`src/rtl/alu.sv`:
```
// ============================================================================
// Module   : alu
// Purpose  : Registered WIDTH-bit ALU (add/sub/logic/shift) with zero and
//            carry flags, one-cycle latency, one operation per cycle.
// Revision : 1.0  initial release
// ============================================================================
`default_nettype none

module alu #(
    parameter int WIDTH = 4
) (
    input  logic             clk,
    input  logic             rst,
    input  logic             in_valid,
    input  logic [WIDTH-1:0] a,
    input  logic [WIDTH-1:0] b,
    input  logic [2:0]       op,
    output logic [WIDTH-1:0] result,
    output logic             zero,
    output logic             carry,
    output logic             out_valid
);

    localparam logic [2:0] c_OP_ADD = 3'b000;
    localparam logic [2:0] c_OP_SUB = 3'b001;
    localparam logic [2:0] c_OP_AND = 3'b010;
    localparam logic [2:0] c_OP_OR  = 3'b011;
    localparam logic [2:0] c_OP_XOR = 3'b100;
    localparam logic [2:0] c_OP_NOT = 3'b101;
    localparam logic [2:0] c_OP_SHL = 3'b110;
    localparam logic [2:0] c_OP_SHR = 3'b111;

    logic [WIDTH-1:0] w_result;
    logic             w_carry;
    logic             w_zero;

    logic [WIDTH-1:0] r_result;
    logic             r_zero;
    logic             r_carry;
    logic             r_out_valid;

    always_comb begin
        w_result = '0;
        w_carry  = 1'b0;
        case (op)
            c_OP_ADD: {w_carry, w_result} = {1'b0, a} + {1'b0, b};
            c_OP_SUB: begin
                w_result = a - b;
                w_carry  = (a < b);
            end
            c_OP_AND: w_result = a & b;
            c_OP_OR:  w_result = a | b;
            c_OP_XOR: w_result = a ^ b;
            c_OP_NOT: w_result = ~a;
            c_OP_SHL: begin
                w_result = {a[WIDTH-2:0], 1'b0};
                w_carry  = a[WIDTH-1];
            end
            c_OP_SHR: begin
                w_result = {1'b0, a[WIDTH-1:1]};
                w_carry  = a[0];
            end
            // Only reachable with X/Z op in simulation: clean zero result.
            default: begin
                w_result = '0;
                w_carry  = 1'b0;
            end
        endcase
        w_zero = (w_result == '0);
    end

    always_ff @(posedge clk) begin
        if (rst) begin
            r_result    <= '0;
            r_zero      <= 1'b1;
            r_carry     <= 1'b0;
            r_out_valid <= 1'b0;
        end else begin
            r_out_valid <= in_valid;
            if (in_valid) begin
                r_result <= w_result;
                r_zero   <= w_zero;
                r_carry  <= w_carry;
            end
        end
    end

    assign result    = r_result;
    assign zero      = r_zero;
    assign carry     = r_carry;
    assign out_valid = r_out_valid;

endmodule

`default_nettype wire

```
`config.mk`:
```
export PLATFORM = ihp-sg13g2
export DESIGN_NAME = alu
export DESIGN_NICKNAME = d
export VERILOG_FILES = /design/src/rtl/alu.sv
export SDC_FILE = /design/constraint.sdc
export NUM_CORES = 1
export LEC_CHECK = 0
export ABC_CLOCK_PERIOD_IN_PS = 1800
export BUFFER_PORTS_ARGS = -buffer_cell sg13g2_buf_4
export CAP_MARGIN = 5
export CORE_MARGIN = 17
export CORE_UTILIZATION = 31
export CTS_BUF_LIST = sg13g2_buf_2
export DETAILED_ROUTE_END_ITERATION = 6
export MAX_ROUTING_LAYER = Metal4
export SYNTH_ARGS = -nofsm -noshare
export SYNTH_HDL_FRONTEND = slang
export SYNTH_SLANG_ARGS = --single-unit
```
`constraint.sdc`:
```
create_clock -name clk -period 1.8 [get_ports clk]
set_input_delay 0.45 -clock clk [delete_from_list [all_inputs] [get_ports clk]]
set_output_delay 0.45 -clock clk [all_outputs]
set_load 0.01 [all_outputs]
```
# After elaboration in Yosys (flattened, before gate mapping)
# Cells that the tools add are included.
[word_totals]
reg_bits = 7
input_bits = 14
out_inout_bits = 7
word_cells = 22
[op_classes]
addsub = 2
n_lt_le_gt_ge = 1
eq_ne = 7
muxes = 2
n_bitwise = 4
n_reduce_logical = 2
[ops]
columns = ["operator", "n"]
rows = [
  ["4-bit case mux with 8 select lines", 1],
  ["3-bit == test (second input constant)", 4],
  ["3-bit by 2-bit == test with 1-bit output (second input constant)", 2],
  ["4-bit by 4-bit adder with 5-bit output", 1],
  ["4-bit bitwise AND", 1],
  ["4-bit logical NOT", 1],
  ["4-bit < comparator", 1],
  ["4-bit NOT", 1],
  ["4-bit bitwise OR", 1],
  ["1-bit case mux with 4 select lines", 1],
  ["4-bit subtractor", 1],
  ["4-bit bitwise XOR", 1],
  ["3-bit by 1-bit == test with 1-bit output (second input constant)", 1],
  ["3-bit logical NOT", 1],
]

# Longest topological paths before layout
# Gate-level depths: netlist of the first run.
[depth]
word_depth = 3
depth_mapped = 8
mapped_depth_nobuf = 6

# Least setup slack after synthesis of the first run
# OpenSTA, ideal clock, no wires.
[synth_timing]
kind = "in2reg"
from = "in b[0]"
to = "reg r_zero, in the netlist zero"
setup_time_ns = 0.128
arrival_time_ns = 1.249
t_required_ns = 1.672
setup_slack_ns = 0.423
cell_stages = 7
path_buffers = 1
path_cell_list = "buf_8 > nor2b_2 > a21oi_1 > a22oi_1 > mux2_1 > or4_1 > o21ai_1"
[synth_via]
elab_chain_cells = 3
elab_cells_between_ends = 7
classes_between = "add/sub (2); mux (1); bitwise (3); reduce/logical (1)"
[synth_lines]
columns = ["element", "line", "source"]
rows = [
  ["from (decl)", "16", "input logic [WIDTH-1:0] b,"],
  ["4-bit subtractor (tied with other cells)", "48", "w_result = a - b;"],
  ["4-bit case mux with 8 select lines *", "45", "case (op)"],
  ["4-bit logical NOT *", "69", "w_zero = (w_result == '0);"],
  ["to (signal assigned)", "82", "r_zero <= w_zero;"],
  ["to (decl)", "38", "logic r_zero;"],
]
# Every way passes the cells marked *; elsewhere a longest branch is shown, timed or not.
# A chain may end at the register's enable or synchronous reset.

# Worst setup path in the final report of the first run
[layout_timing]
from = "in a[1]"
to = "reg r_zero, in the netlist zero"
[layout_via]
elab_chain_cells = 3
elab_cells_between_ends = 8
classes_between = "add/sub (2); mux (1); bitwise (4); reduce/logical (1)"
[layout_lines]
columns = ["element", "line", "source"]
rows = [
  ["from (decl)", "15", "input logic [WIDTH-1:0] a,"],
  ["4-bit subtractor (tied with other cells)", "48", ""],
  ["4-bit case mux with 8 select lines *", "45", ""],
  ["4-bit logical NOT *", "69", ""],
]
# Marked as above.

==> impl_results.md, run 1 <==
* TritonRoute pass-1 iters at 4
* Initial antenna violation count at 0
* Crit. End Element: flip-flop
* GR peak layer: Metal2
* Yosys reg bits at 7
* Ports at 21
* Tapcell count at 0
* IO Port Bufs at 20
* Via count at 1018
* Worst-margin pin slew at about 250 ps
* Worst path required time at 1830 ps
* Yosys cell types at 32
* Area grow syn2layout at 18.9%
* Core Rows at 18
* Hold_buf cts at 0
* GPL Wtd Cong at between 0.5 and 0.6
* Worst path buffer plus inverter count at 3
* First-pass GRT wire length at 5960 um
* Crit path cell chain: buf_4, buf_1, inv_1, o21ai_1, a22oi_1, mux2_1, or4_1, o21ai_1
* Max-fanout violation count at 0
* Max_cap viols at 0
* Util after Layout at just under 40%
* Commonest cells after routing, fill and taps aside: 20 x buf_4, 15 x o21ai_1, 15 x nor2_1, 13 x a21oi_1, 10 x buf_1
* Hold_sp: result[0]
* Crit share post-route at between 70 and 80%
* Mean post-synth cell area at 12.0 um2
* Layout cell share with drive strength beyond 1 at a little under a fifth
* Die X at 106 um
* Final slew viol count at 0
* Post-synthesis sequential area ratio at 21.4%
* Setup-failing EPs final at 0
* Mapped Cells at 133
* Relative slew slack at 90.2%
* Syn. warnings at 1
* Ys flop type: dfrbpq_1
* Post-Route WL at 3530 um
* Final worst path period need at 1400 ps
* DP Area at 1870 um2
* Final instance area at around 1900 um2
* Clk buf depth at 2
* CP max stage delay at 200 ps
* Leak at 192 nW
* Fin nets at 179
* Total track usage at 6.45%
* Clock skew at 0 ps
* Vias per cell at 6.21
* CTS tree: done
* Total Negative Setup Slacks at 0 ps
* Crit. Startpoint: a[1]
* Worst path slowest cell: or4_1
* Clock slew at reported path FFs at 50 ps
* Vias in the first global route at about 1000
* Root buf cell: buf_2
* WL per Instance at between 20 and 25 um
* Critical path class: input port to flip-flop
* Post-CTS Resized at 0
* CTS Buf Count at 3
* Largest net degree at the start of global routing at 9
* H-tree depth at 1
* Critical Path AT at 1430 ps
* Antenna diodes at 0
* Run status: finished, final reports clean
* DP Wirelength at 2960 um
* Initial DRC Count at 95
* GR Util Metal2 at between 10% and 20%
* Area of the core at approximately 4900 um2
* CP delay by family, top: buffers and inverters
* CP max FO at 8
* Die Y at 106 um
* Post-CTS setup buffer count at 0
* Hold Vio Cnt, Final at 0
* Hold WC Path Type: flip-flop to flip-flop
* Max Freq at between 700 and 800 MHz
* Most common cell after layout, fill and taps aside: buf_4
* GR Util Metal3 at under 10%
* Post-route ant nets at 0
* DRC viols at 0
* Peak supply drop at 0.000634 V
* Initial Utilization at ~33%
* Worst-skew pair later-pin latency at 150 ps
* Gr ovfl total at 0
* Reg-to-Reg Start: carry
* Startpoint Class: input port
* Pwr Density at 228 nW/um2
* Synthesized area at 1600 um2
* Cell mode on critical path: o21ai_1
* Fillers at 329
* Die area at between 10000 and 15000 um2
* GRT Metal4 Usage at 0%
* Clk sinks at 7
* RSZ-0062 raised after global routing: no
## worst register-to-register path, stage delays in order, from the launching register on
cell and delay (ps):
dfrbpq_1 190, o21ai_1 100, nor4_1 170, or3_1 130
## power by group
group,internal [mW],switching (mW)
clock,0.0345,0.0353
sequential,0.222,0.00366
combinational,0.0655,0.0734
total,0.322,0.112
## routing by layer
metal | vias up | part of all wire (%) | routed length [um]
Metal1 | 525 | - | -
Metal2 | 446 | 54 | 1910
Metal3 | 47 | 41 | 1460
Metal4 | 0 | 4.5 | 158
Metal5 | - | 0 | 0
## synthesized netlist by cell type, types with 3 or more instances
library cell | n | area share [%]
or3_1 | 3 | 2.4
a21o_1 | 4 | 3.2
a21oi_1 | 13 | 7.4
nand3_1 | 3 | 1.7
a22oi_1 | 4 | 2.7
nand4_1 | 4 | 2.7
nor3_1 | 8 | 4.5
buf_2 | 5 | 2.8
dfrbpq_1 | 7 | 21
a221oi_1 | 4 | 3.6
o21ai_1 | 15 | 8.5
nor2b_1 | 7 | 4.0
and2_1 | 3 | 1.7
nand2_1 | 6 | 2.7
inv_1 | 8 | 2.7
buf_8 | 3 | 4.4
nor2_1 | 15 | 6.8
## registers in the layout, summed over array words and instances (netlist names)
signal,flops
carry,1
out_valid,1
result,4
zero,1
## path summary, 6_finish.rpt
check / cells past startpoint / slack (ps) / to
max: 8 / 400 / zero
min: 2 / 310 / result[0]
max reg2reg: 3 / 1090 / carry
min reg2reg: 2 / 310 / result[0]
## cell type report
type,count,area (um2),area share [%]
clock buffers,3,27.2,1.43
flip-flops and latches,7,343,18.0
tie cells,7,50.8,2.67
inverters,9,50.8,2.67
clock inverters,1,5.44,0.286
multi-input cells,106,1050,55.4
repair buffers,31,372,19.5
## kinds of logic after synthesis
| family | count (synthesis) | synth area share [%] |
|---|---|---|
| XOR/XNOR | 3 | 2.72 |
| AO/OA/AOI/OAI | 40 | 25.4 |
| buffers and inverters | 19 | 12.2 |
| flip-flops | 7 | 21.4 |
| other | 1 | 0.454 |
| AND/OR/NAND/NOR | 61 | 35.5 |
| multiplexers | 2 | 2.27 |
## through the flow
stage	worst slack, ps	std cells	hold slack (ps)	total power, mW
2_1_floorplan	423	139	305	0.319
3_3_place_gp	275	160	302	0.362
3_5_place_dp	245	160	307	0.366
4_1_cts	406	164	321	0.436
5_1_grt	323	164	342	0.462
6_report	399	164	315	0.434
Power figures use the tool's default switching activity.
==> run 2, diff against run 1 <==
--- a/config.mk
+++ b/config.mk
@@ -5,7 +5,8 @@
 export SDC_FILE = /design/constraint.sdc
 export NUM_CORES = 1
 export LEC_CHECK = 0
-export ABC_CLOCK_PERIOD_IN_PS = 1800
+export ABC_AREA = 1
+export ABC_CLOCK_PERIOD_IN_PS = 1170
 export BUFFER_PORTS_ARGS = -buffer_cell sg13g2_buf_4
 export CAP_MARGIN = 5
 export CORE_MARGIN = 17
==> constraint.sdc (replaced) <==
create_clock -name clk -period 1.17 [get_ports clk]
set_input_delay 0.2925 -clock clk [delete_from_list [all_inputs] [get_ports clk]]
set_output_delay 0.2925 -clock clk [all_outputs]
set_load 0.01 [all_outputs]
==> impl_results.md, run 2 <==
* Run status: finished, final reports clean
* WL per Instance at 16.0 um
* Fillers at 294
* Clk buf depth at 2
* Clock skew at 0 ps
* H-tree depth at 1
* Clk sinks at 7
* Internal power at 498 uW
* Mapped Cells at 139
* Total Negative Setup Slacks at 0 ps
* Hold Vio Cnt, Final at 0
* DP Area at 1960 um2
* Ys flop type: dfrbpq_1
* Peak supply drop at 0.00127 V
* Cell mode on critical path: buf_1
* Hold_sp: rst
* Reg-to-Reg Start: zero
* Area grow syn2layout at 43.1%
* Core Rows at 17
* Gate power share at 32.5%
* Crit share post-route at a little over nine tenths
* Post-Route WL at 3170 um
* Hold WC Path Type: input port to flip-flop
* Pre-CTS WS at -135 ps
* Ports at 21
* TritonRoute pass-1 iters at 4
* Post-synthesis sequential area ratio at 24.1%
* Critical Path AT at ~1200 ps
* Crit path cell chain: buf_4, xnor2_1, nand2_2, buf_1, nand3_1, nand2_1, buf_1, o21ai_1, a21oi_1
* Most common cell after layout, fill and taps aside: nand2_1
* Synthesized area at 1420 um2
* Worst reg-to-reg path cell count at 2
* Largest net degree at the start of global routing at 7
* Initial DRC Count at 67
* CTS Buf Count at 3
* Clock slew at reported path FFs at 40 ps
* Gr ovfl total at 0
* Setup-failing EPs final at 0
* Post-route ant nets at 0
* Initial antenna violation count at 0
* Leak at 149 nW
* Total track usage at 6.27%
* Area of the core at 4320 um2
* Crit. End Element: flip-flop
* Area occupied by multi-input gates at 992 um2
* Final setup margin at 49.9 ps
* Worst-margin pin slew at between 200 and 250 ps
* Die Y at 102 um
* Vias in the first global route at 1004
* Syn. warnings at 1
* Max FFs per register at 4
* Layout cell share with drive strength beyond 1 at 23.2%
* Die X at 102 um
* Via count at 974
* Worst-skew pair later-pin latency at 150 ps
* Worst path slowest cell: xnor2_1
* Finished Layout Cells at 198
* Hold Worst Slack at 282 ps
* Fin nets at roughly 210
* CP max stage delay at 190 ps
* CTS tree: done
* First-pass GRT wire length at 5430 um
* Die area at ~10000 um2
* Synth area leaders: dfrbpq_1 24%, nand2_1 17%, nor2_1 13%
* Tapcell count at 0
* Max Freq at 893 MHz
* Total power at 671 uW
* Max_cap viols at 0
* Root buf cell: buf_2
* Final worst path period need at 1120 ps
* Worst path buffer plus inverter count at 3
* Flop2flop setup slack at 710 ps
* Hold_buf cts at 0
* CP max FO at 4
* Yosys top cell area share at 24.1%
* Mean post-synth cell area at 10.2 um2
* Clock share of power at between 10% and 20%
* Startpoint Class: input port
* Vias per cell at 4.92
* GPL Wtd Cong at 0.612
* Switch share at 25.8%
* Final slew viol count at 0
* Flop pwr share at around half
* CP delay by family, top: buffers and inverters
* IO Port Bufs at 20
* Crit. Startpoint: a[1]
* Commonest cells after routing, fill and taps aside: 31 x nand2_1, 24 x buf_1, 23 x nor2_1, 20 x buf_4, 18 x inv_1
* Antenna diodes at 0
* Switching power at 173 uW
* Util after Layout at 47.2%
* Critical path class: input port to flip-flop
* Top-count cell post-synth: nand2_1
* DP Wirelength at 2870 um
* Crit. path cell count at 9
* Critical R2R Capture: zero
* Yosys cell types at 23
* Initial Utilization at about a third
* FF/Latch Area at 343 um2
* Max-fanout violation count at 0
* Top post-synthesis cells by count: 33 x nand2_1, 25 x nor2_1, 17 x inv_1
* Placed instance count at 191
* Critical Path End: carry
* Pwr Density at 329 nW/um2
* Yosys reg bits at 7
* Worst path required time at about 1200 ps
* Yosys top cell by area: dfrbpq_1
* DRC viols at 0
* Relative slew slack at 91.6%
* Final instance area at around 2000 um2
-- run 2: cell types whose count changed after synthesis, sizes merged, moves of 9 or more --
cell,delta
o21ai,-9
buf,-9
nand2,+32
inv,+9
nor2,+12
-- run 2: power by group through the flow --
stage	Sequential (mW)	Clock [mW]	Combinational (mW)
after detailed placement	0.351	0	0.208
after global routing	0.348	0.121	0.245
after CTS	0.347	0.107	0.209
after floorplan	0.353	0	0.104
after global placement	0.351	0	0.205
final	0.347	0.106	0.218
-- run 2: repair_timing --
| item | CTS | global route |
|---|---|---|
| setup buffers | 0 | 3 |
| setup endpoints to repair | 0 | 3 |
| resized for setup | 0 | 6 |
-- run 2: routing by layer --
layer / vias to the layer above / wire [um] / global-route usage [%] / part of all wire (%)
Metal5: - / 0 / - / 0
Metal4: 0 / 40 / 0 / 1.3
Metal1: 558 / - / - / -
Metal2: 406 / 1680 / 11.5 / 53
Metal3: 10 / 1450 / 7.06 / 46
-- run 2: cells by family (layout without fill, tap and decap cells) --
logic type | Yosys count | after routing | synth area share, %
compound gates | 19 | 19 | 12.6
other cells | 1 | 7 | 0.510
buf+inv | 19 | 72 | 7.52
flops | 7 | 7 | 24.1
xor+xnor | 3 | 3 | 3.06
simple gates | 90 | 90 | 52.2
-- run 2: final cells by class --
type                    count  area share [%]
clock buffers               3            1.34
repair buffers             50            25.5
inverters                  18            4.90
clock inverters             1           0.267
multi-input cells         112            48.7
flip-flops and latches      7            16.8
tie cells                   7            2.49
-- run 2: worst min path at each step --
stage,endpoint,slack (ps),depth (start not counted)
final,out_valid,280,2
after global routing,out_valid,280,2
after CTS,out_valid,280,2
after detailed placement,result[0],330,2
after global placement,result[0],320,2
after floorplan,carry,320,2
==> run 3, diff against run 2 <==
==> constraint.sdc (replaced) <==
create_clock -name clk -period 1.17 [get_ports clk]
set_input_delay 0.0585 -clock clk [delete_from_list [all_inputs] [get_ports clk]]
set_output_delay 0.0585 -clock clk [all_outputs]
set_load 0.01 [all_outputs]
==> impl_results.md, run 3 (synthesized netlist as in run 2, its figures left out) <==
* Core Rows at 17
* Die area at 10400 um2
* Worst Hold Endpoint: out_valid
* Area grow syn2layout at 25.7%
* Peak supply drop at 0.00281 V
* CP max stage delay at 210 ps
* Post-route ant nets at 0
* Critical path class: input port to flip-flop
* RSZ-0062 raised after global routing: no
* Worst-margin pin slew at ~350 ps
* Total Negative Setup Slacks at 0 ps
* Clk sinks at 7
* Largest net degree at the start of global routing at 8
* Vias per cell at 5.47
* Total track usage at under 10%
* Switching power at 167 uW
* IO Port Bufs at 20
* Relative slew slack at 85.9%
* Max FFs per register at 4
* Placed instance count at 165
* Antenna diodes at 0
* Clock skew at 0 ps
* Run status: finished, final reports clean
* Clock slew at reported path FFs at 40 ps
* Tapcell count at 0
* CTS tree: done
* Layout cell share with drive strength beyond 1 at roughly a fifth
* Switch share at 25.9%
* H-tree depth at 1
* TritonRoute pass-1 iters at 4
* DRC viols at 0
* First-pass GRT wire length at 5270 um
* Fillers at between 300 and 400
* Die X at 102 um
* Internal power at between 400 and 500 uW
* Critical R2R Capture: carry
* Crit share post-route at 79.3%
* Flop2flop setup slack at 710 ps
* Area of the core at 4320 um2
* Crit path cell chain: buf_4, xor2_1, nand3_1, nand2_1, nand2_1, nand3_1, nand2_2, nor2_2, nand2_2, nand2_2
* Via count at between 900 and 1000
* Commonest cells after routing, fill and taps aside: 33 x nand2_1, 25 x nor2_1, 20 x buf_4, 18 x inv_1
* Most common cell after layout, fill and taps aside: nand2_1
* Post-Route WL at about 3000 um
* Initial Utilization at 33.0%
* GPL Wtd Cong at 0.611
* Max_cap viols at 0
* Worst Hold Path Cells at 2
* Initial antenna violation count at 0
* CTS Buf Count at 3
* Cell mode on critical path: nand2_2
* Post-CTS Resized at 0
* Worst-skew pair later-pin latency at 150 ps
* Clk buf depth at 2
* Worst reg-to-reg path cell count at 2
* Post-CTS setup buffer count at 0
* Final slew viol count at 0
* WL per Instance at 18.2 um
* DP Wirelength at 2600 um
* Max Freq at 1080 MHz
* Fin nets at 184
* Hold Vio Cnt, Final at 0
* Reg-to-Reg Start: carry
* Hold_sp: rst
* Leak at around 160 nW
* Max-fanout violation count at 0
* Root buf cell: buf_2
* Worst path slowest cell: xor2_1
* Clock share of power at 16.7%
* Initial DRC Count at 40
* Ports at 21
* Die Y at 102 um
* Hold_buf cts at 0
* Critical Path AT at 970 ps
* Vias in the first global route at around 970
* CP max FO at 6
* Crit. End Element: flip-flop
* Worst path required time at between 1000 and 1500 ps
* Gr ovfl total at 0
* Setup-failing EPs final at 0
* Startpoint Class: input port
* Flop pwr share at 53.8%
* Gate power share at between 20% and 30%
* Final worst path period need at 928 ps
* Finished Layout Cells at 169
* Pwr Density at 360 nW/um2
* Hold WC Path Type: input port to flip-flop
[run 3: cell types whose count changed in the layout (fill, tap and decap cells not counted), sizes merged]
| cell | delta |
|---|---|
| buf | -29 |
[run 3: per-stage QoR]
stage | hold slack (ps) | setup slack (ps) | util, % | instance area [um2] | power [mW]
2_1_floorplan | 114 | 357 | - | 1470 | 0.458
3_3_place_gp | 200 | 140 | 40.7 | 1760 | 0.536
3_5_place_dp | 199 | 82.8 | 40.7 | 1760 | 0.539
4_1_cts | 36.1 | 235 | 41.5 | 1790 | 0.646
5_1_grt | 38.7 | 159 | 41.5 | 1790 | 0.683
6_report | 39.2 | 242 | 41.5 | 1790 | 0.645
[run 3: worst max path at each step]
| stage | from | to | slack [ps] | depth (start not counted) |
|---|---|---|---|---|
| final | a[2] | zero | 240 | 10 |
| after global routing | a[2] | zero | 160 | 10 |
| after CTS | a[2] | zero | 230 | 10 |
| after detailed placement | a[2] | zero | 80 | 10 |
| after global placement | op[0] | zero | 140 | 9 |
| after floorplan | b[2] | zero | 360 | 9 |
[run 3: routing by layer]
layer | wire [um] | share of wire, % | up-vias | global-route usage (%)
Metal5 | 0 | 0 | - | -
Metal4 | 119 | 3.9 | 0 | 0
Metal3 | 1410 | 46 | 26 | 6.78
Metal2 | 1550 | 50 | 395 | 11.5
Metal1 | - | - | 503 | -
[run 3: layout make-up]
class / instances / area (um2) / area share [%]
repair buffers: 21 / 298 / 16.6
multi-input cells: 112 / 967 / 54.0
flip-flops and latches: 7 / 343 / 19.1
clock inverters: 1 / 5.44 / 0.304
clock buffers: 3 / 27.2 / 1.52
inverters: 18 / 99.8 / 5.57
tie cells: 7 / 50.8 / 2.84
[run 3: power groups by stage]
| stage | Clock (mW) | Sequential [mW] | Combinational [mW] |
|---|---|---|---|
| 2_1_floorplan | 0 | 0.353 | 0.104 |
| 5_1_grt | 0.124 | 0.348 | 0.212 |
| 6_report | 0.108 | 0.347 | 0.190 |
| 3_5_place_dp | 0 | 0.351 | 0.188 |
| 3_3_place_gp | 0 | 0.351 | 0.185 |
| 4_1_cts | 0.110 | 0.347 | 0.189 |
[run 3: worst max-delay path: cells and delay by family]
kind / cells / cell delay (ps)
simple gates: 8 / 610
xor+xnor: 1 / 210
buf+inv: 1 / 80
